`config.mk`:
```
export PLATFORM = ihp-sg13g2
export DESIGN_NAME = branch_predictor
export DESIGN_NICKNAME = d
export VERILOG_FILES = /design/src/rtl/branch_predictor.sv
export SDC_FILE = /design/constraint.sdc
export NUM_CORES = 2
export LEC_CHECK = 0
export ABC_AREA = 1
export BUFFER_PORTS_ARGS = -buffer_cell sg13g2_buf_2
export CAP_MARGIN = 15
export CORE_MARGIN = 35
export CORE_UTILIZATION = 30
export DETAILED_ROUTE_END_ITERATION = 10
export HOLD_SLACK_MARGIN = 0.02
export PLACE_DENSITY = 0.55
export SETUP_SLACK_MARGIN = 0.1
export SYNTH_ARGS = -nofsm -noshare
export SYNTH_HDL_FRONTEND = slang
export SYNTH_SLANG_ARGS = --single-unit
export TNS_END_PERCENT = 20
```
`constraint.sdc`:
```
create_clock -name clk -period 2.91 [get_ports clk]
set_clock_uncertainty 0.05 [all_clocks]
set_input_delay 0.1455 -clock clk [delete_from_list [all_inputs] [get_ports clk]]
set_output_delay 0.1455 -clock clk [all_outputs]
set_load 0.01 [all_outputs]
```
`src/rtl/branch_predictor.sv`:
```
// Direct-mapped branch target buffer with 2-bit saturating direction counters.
// Lookup is purely combinational from the fetch PC and registered table state;
// training from execute is applied on the clock edge. Performance counters
// track hits and accepted updates.

`ifndef INSTR_MEM_WIDTH
`define INSTR_MEM_WIDTH 32
`endif

module branch_predictor #(
  parameter int ADDR_W  = `INSTR_MEM_WIDTH,
  parameter int ENTRIES = 16,
  localparam int INDEX_W = $clog2(ENTRIES),
  localparam int TAG_W   = ADDR_W - INDEX_W - 2
) (
  input  logic              clk,
  input  logic              rst,
  input  logic [ADDR_W-1:0] lookup_pc,
  output logic [1:0]        prediction,
  output logic [ADDR_W-1:0] addr_predicted,
  input  logic              update_valid,
  input  logic [ADDR_W-1:0] update_pc,
  input  logic              update_taken,
  input  logic [ADDR_W-1:0] update_target,
  output logic [31:0]       hit_count,
  output logic [31:0]       update_count
);

  localparam logic [1:0] CTR_RESET = 2'b01;
  localparam logic [1:0] CTR_ALLOC = 2'b10;

  logic              valid  [ENTRIES];
  logic [TAG_W-1:0]  tags   [ENTRIES];
  logic [ADDR_W-1:0] target [ENTRIES];
  logic [1:0]        ctr    [ENTRIES];

  logic [INDEX_W-1:0] lookup_idx;
  logic [TAG_W-1:0]   lookup_tag;
  logic [INDEX_W-1:0] update_idx;
  logic [TAG_W-1:0]   update_tag;
  logic               hit;
  logic               update_hit;

  // pc[1:0] is never part of index or tag: instructions are word aligned.
  assign lookup_idx = lookup_pc[INDEX_W+1:2];
  assign lookup_tag = lookup_pc[ADDR_W-1:INDEX_W+2];
  assign update_idx = update_pc[INDEX_W+1:2];
  assign update_tag = update_pc[ADDR_W-1:INDEX_W+2];

  assign hit        = valid[lookup_idx] && (tags[lookup_idx] == lookup_tag);
  assign update_hit = valid[update_idx] && (tags[update_idx] == update_tag);

  // Combinational lookup; a miss predicts weakly not-taken, fall-through target.
  always_comb begin
    // NOTE: every output gets a default first so no path leaves it unassigned,
    // which would otherwise infer a latch.
    prediction     = CTR_RESET;
    addr_predicted = lookup_pc + ADDR_W'(4);
    if (hit) begin
      prediction     = ctr[lookup_idx];
      addr_predicted = target[lookup_idx];
    end
  end

  // Table training and perf counters; lookup sees pre-update state (no bypass).
  always_ff @(posedge clk) begin
    // NOTE: non-blocking assignments keep every read in this block on the
    // pre-edge value, so ordering of statements cannot change the result.
    if (rst) begin
      // NOTE: the whole table is reset because a reset must discard learned
      // state; tags/targets are cleared too so the array holds no stale data.
      for (int i = 0; i < ENTRIES; i++) begin
        valid[i]  <= 1'b0;
        tags[i]   <= '0;
        target[i] <= '0;
        ctr[i]    <= CTR_RESET;
      end
      hit_count    <= '0;
      update_count <= '0;
    end else begin
      if (hit) hit_count <= hit_count + 32'd1;

      if (update_valid) begin
        update_count <= update_count + 32'd1;
        if (update_hit) begin
          if (update_taken) begin
            if (ctr[update_idx] != 2'b11) ctr[update_idx] <= ctr[update_idx] + 2'd1;
            target[update_idx] <= update_target;
          end else begin
            if (ctr[update_idx] != 2'b00) ctr[update_idx] <= ctr[update_idx] - 2'd1;
          end
        end else if (update_taken) begin
          // Allocation replaces whatever entry (possibly an alias) lives here.
          valid[update_idx]  <= 1'b1;
          tags[update_idx]   <= update_tag;
          target[update_idx] <= update_target;
          ctr[update_idx]    <= CTR_ALLOC;
        end
      end
    end
  end

endmodule
```
==> results by group <==
Cells and area
  • Finished Layout Cells: between 8,000 and 9,000
  • # nets final: around 8,600
  • Most frequent cells in the layout: nand2_1 (1,294), o21ai_1 (1,069), tiehi (1,040)
  • Fill cell count: ~20,000
  • P&R area growth vs syn: 29.1%
  • Layout cell share with drive strength beyond 1: 11.3%
  • Commonest non-fill, non-tap cell in the layout: nand2_1

Power and ir drop
  • Lkg Pwr: 12,900 nW
  • VDD IR max: 12.8 mV
  • Pint: 29.5 mW
  • Sw Pwr: 6.43 mW
  • Power Dens Cells: ~290 nW/um^2
  • Reg power frac: 54.3%
  • Clock Power Share: 39.0%
  • Switching Share: 17.9%
  • Logic pwr share: about 6.7%

Floorplan
  • Core area: 320,000 um^2
  • Chip width: 638 um
  • IO Pins: 198
  • Tapcells: 0
  • Initial core utilization: a little under a third
  • Die Height: approximately 640 um
  • DIE AREA: 406,000 um^2
  • Num rows: 149

Timing
  • Rel. slew slack: 63.6%
  • Period utilization: 102%
  • Final worst slack: -49.6 ps
  • Max-slew violations: 0
  • RSZ-0062 raised after global routing: yes
  • Final Hold Viols: 0
  • Tmin final: 2960 ps
  • Worst-Margin Slew: around 910 ps
  • WHS: about 170 ps
  • Pins over their fanout limit: 1
  • Setup violation total in the final timing report: 6
  • FMAX: 0.338 GHz

Route
  • Residual DRC: 0
  • Metal4 WL: 18.0 mm
  • Metal2 Wirelength: 153 mm
  • Pre-antenna DRT Iters: 7
  • Vias: 52,700
  • DRT Wirelength: 316 mm
  • 1st-iter DRT viols: 3,599
  • Vias per cell: 6.21
  • Detail Route Antenna Nets: 0
  • Metal3 wire length: about 140 mm
  • Wire per inst: 37.2 um

Synthesis
  • Distinct cells, synth: 35
  • Synth Flop Type: dfrbpq_1
  • Average size of a mapped cell: ~15 um^2
  • Yosys reg bits: 1,040
  • Synth Cell Area: 96,600 um^2
  • Register area share after synthesis: 52.7%
  • YS warnings: 1
  • Synth Instances: approximately 6,300

Setup path
  • R2R Path Start: update_count[0]$_SDFFE_PP0P_
  • Crit end category: primary output
  • CP most frequent cell: nand2_2
  • Nature of the critical path startpoint: primary input
  • CP arrival: 2760 ps
  • Crit path required time: 2710 ps
  • CP max stage delay: 170 ps
  • Worst-path maximum fanout: 4
  • Worst setup path class: primary input to primary output
  • Setup crit start: lookup_pc[5]
  • Worst reg-to-reg path cell count: 35
  • CP max stage cell: nand4_1

Clock network
  • Clk buf depth: 4
  • Clock transition at path regs: 30 ps
  • CTS tree: built
  • H-tree depth: 5
  • Clock Latency Late Sink: 440 ps
  • CTS Buf Count: 180
  • CTS Sinks: 1,040
  • CTS Root Buffer Type: buf_16

Global routing
  • Largest net degree at the start of global routing: 17
  • GRT Overall Usage: 9.60%
  • Vias in the first global route: 51,700
  • Initial antenna violation count: 10
  • Total gr overflow: 0
  • First-pass GRT wire length: 439 mm

Hold path
  • Hold Startpoint: update_pc[18]
  • Hold depth: 3
  • Hold Path Class: primary input to register

Placement
  • Final HPWL DP: 245 mm
  • IO Port Bufs: 195
  • Placed insts: 8,116
  • Placer Congestion: 0.517

Status
  • Failing checks: fanout limit, setup timing
  • Status: finished with violations

Flow run
  • Maxcap violations: 0
==> power by group through the flow <==
stage | sequential [mW] | clock [mW] | combinational, mW
after CTS | 19.5 | 14.0 | 2.30
after global routing | 19.5 | 14.6 | 2.60
after detailed placement | 19.7 | 0 | 2.22
after floorplan | 19.7 | 0 | 1.08
final | 19.5 | 14.0 | 2.40
after global placement | 19.7 | 0 | 2.22
==> cell usage after synthesis (all sizes together) (15+ instances only) <==
cell type,number,area (um^2)
nor4,27,294
o21ai,1069,9700
buf,591,5230
and2,27,245
or4,15,218
xnor2,31,450
a22oi,334,3620
a21o,33,419
inv,266,1450
nand2b,334,3030
a21oi,342,3100
nor2,216,1600
nand2,1322,9640
nand4,44,479
nor3,108,1060
nor2b,26,247
dfrbpq,1040,50900
a221oi,42,610
nand3,435,3950
==> path summary, 6_finish.rpt <==
check                                                     to  slack, ps
worst min register to register   target[5][11]$_SDFFCE_PN0P_        230
worst min-delay path              tags[10][12]$_SDFFCE_PN0P_        170
worst max register to register  update_count[2]$_SDFFE_PP0P_         60
worst max-delay path                      addr_predicted[30]        -50
==> what timing repair did <==
| action | in CTS | in global routing |
|---|---|---|
| pin swaps | 33 | 68 |
| resized for setup | 88 | 92 |
| setup buffers | 13 | 109 |
| hold endpoints to repair | 361 | 0 |
| hold buffers | 60 | 0 |
| endpoints found under the setup margin | 162 | 401 |
==> cell families (layout without fill, tap and decap cells) <==
logic type	after synthesis	after routing	share of synthesized area, %
AOI/OAI and AO/OA	1820	1820	18.1
xor gates and xnor gates	34	34	0.511
buffers and inverters	857	1976	6.92
DFF	1040	1040	52.7
muxes	6	6	0.113
other	1	1044	0.00751
and+or+nand+nor	2568	2568	21.7
==> per-stage QoR <==
step	instance area, um^2	power, mW	worst slack [ps]	util (%)	TNS [ps]
2_1_floorplan	104000	20.7	497	-	0
5_1_grt	125000	36.7	-295	39.0	-6840
3_5_place_dp	113000	21.9	-588	35.5	-180100
6_report	125000	35.9	-49.6	39.0	-123
4_1_cts	123000	35.8	-261	38.6	-3130
3_3_place_gp	113000	21.9	-593	35.5	-160770
==> routing by layer <==
metal   track usage (%)  vias up  part of all wire [%]
Metal2             22.1    24900                    48
Metal3             16.2     2169                    46
Metal5           0.0255        -                  0.18
Metal4            0.590       54                   5.7
Metal1                -    25600                     -
==> area by class of cell <==
cell class / instances / area (um^2) / share of cell area [%]
Clock buffer: 184 / 8350 / 6.69
Antenna cell: 4 / 21.8 / 0.0175
Inverter: 266 / 1490 / 1.19
Tie cell: 1040 / 7550 / 6.05
Sequential cell: 1040 / 51000 / 40.9
Clock inverter: 2 / 10.9 / 0.00873
Timing Repair Buffer: 1524 / 16900 / 13.6
Multi-Input combinational cell: 4428 / 39400 / 31.6
==> worst max-delay path: cells and delay by family <==
kind                   cells  cell delay (ps)
AND/OR/NAND/NOR           20             1850
AO/OA/AOI/OAI              1              100
buffers and inverters      6              510
XOR/XNOR                   1              130
==> registers in the layout, summed over array words and instances, names as in the netlist <==
register and flops:
ctr 32, hit_count 32, tags 416, target 512, update_count 32, valid 16
(Power assumes the default switching activity.)
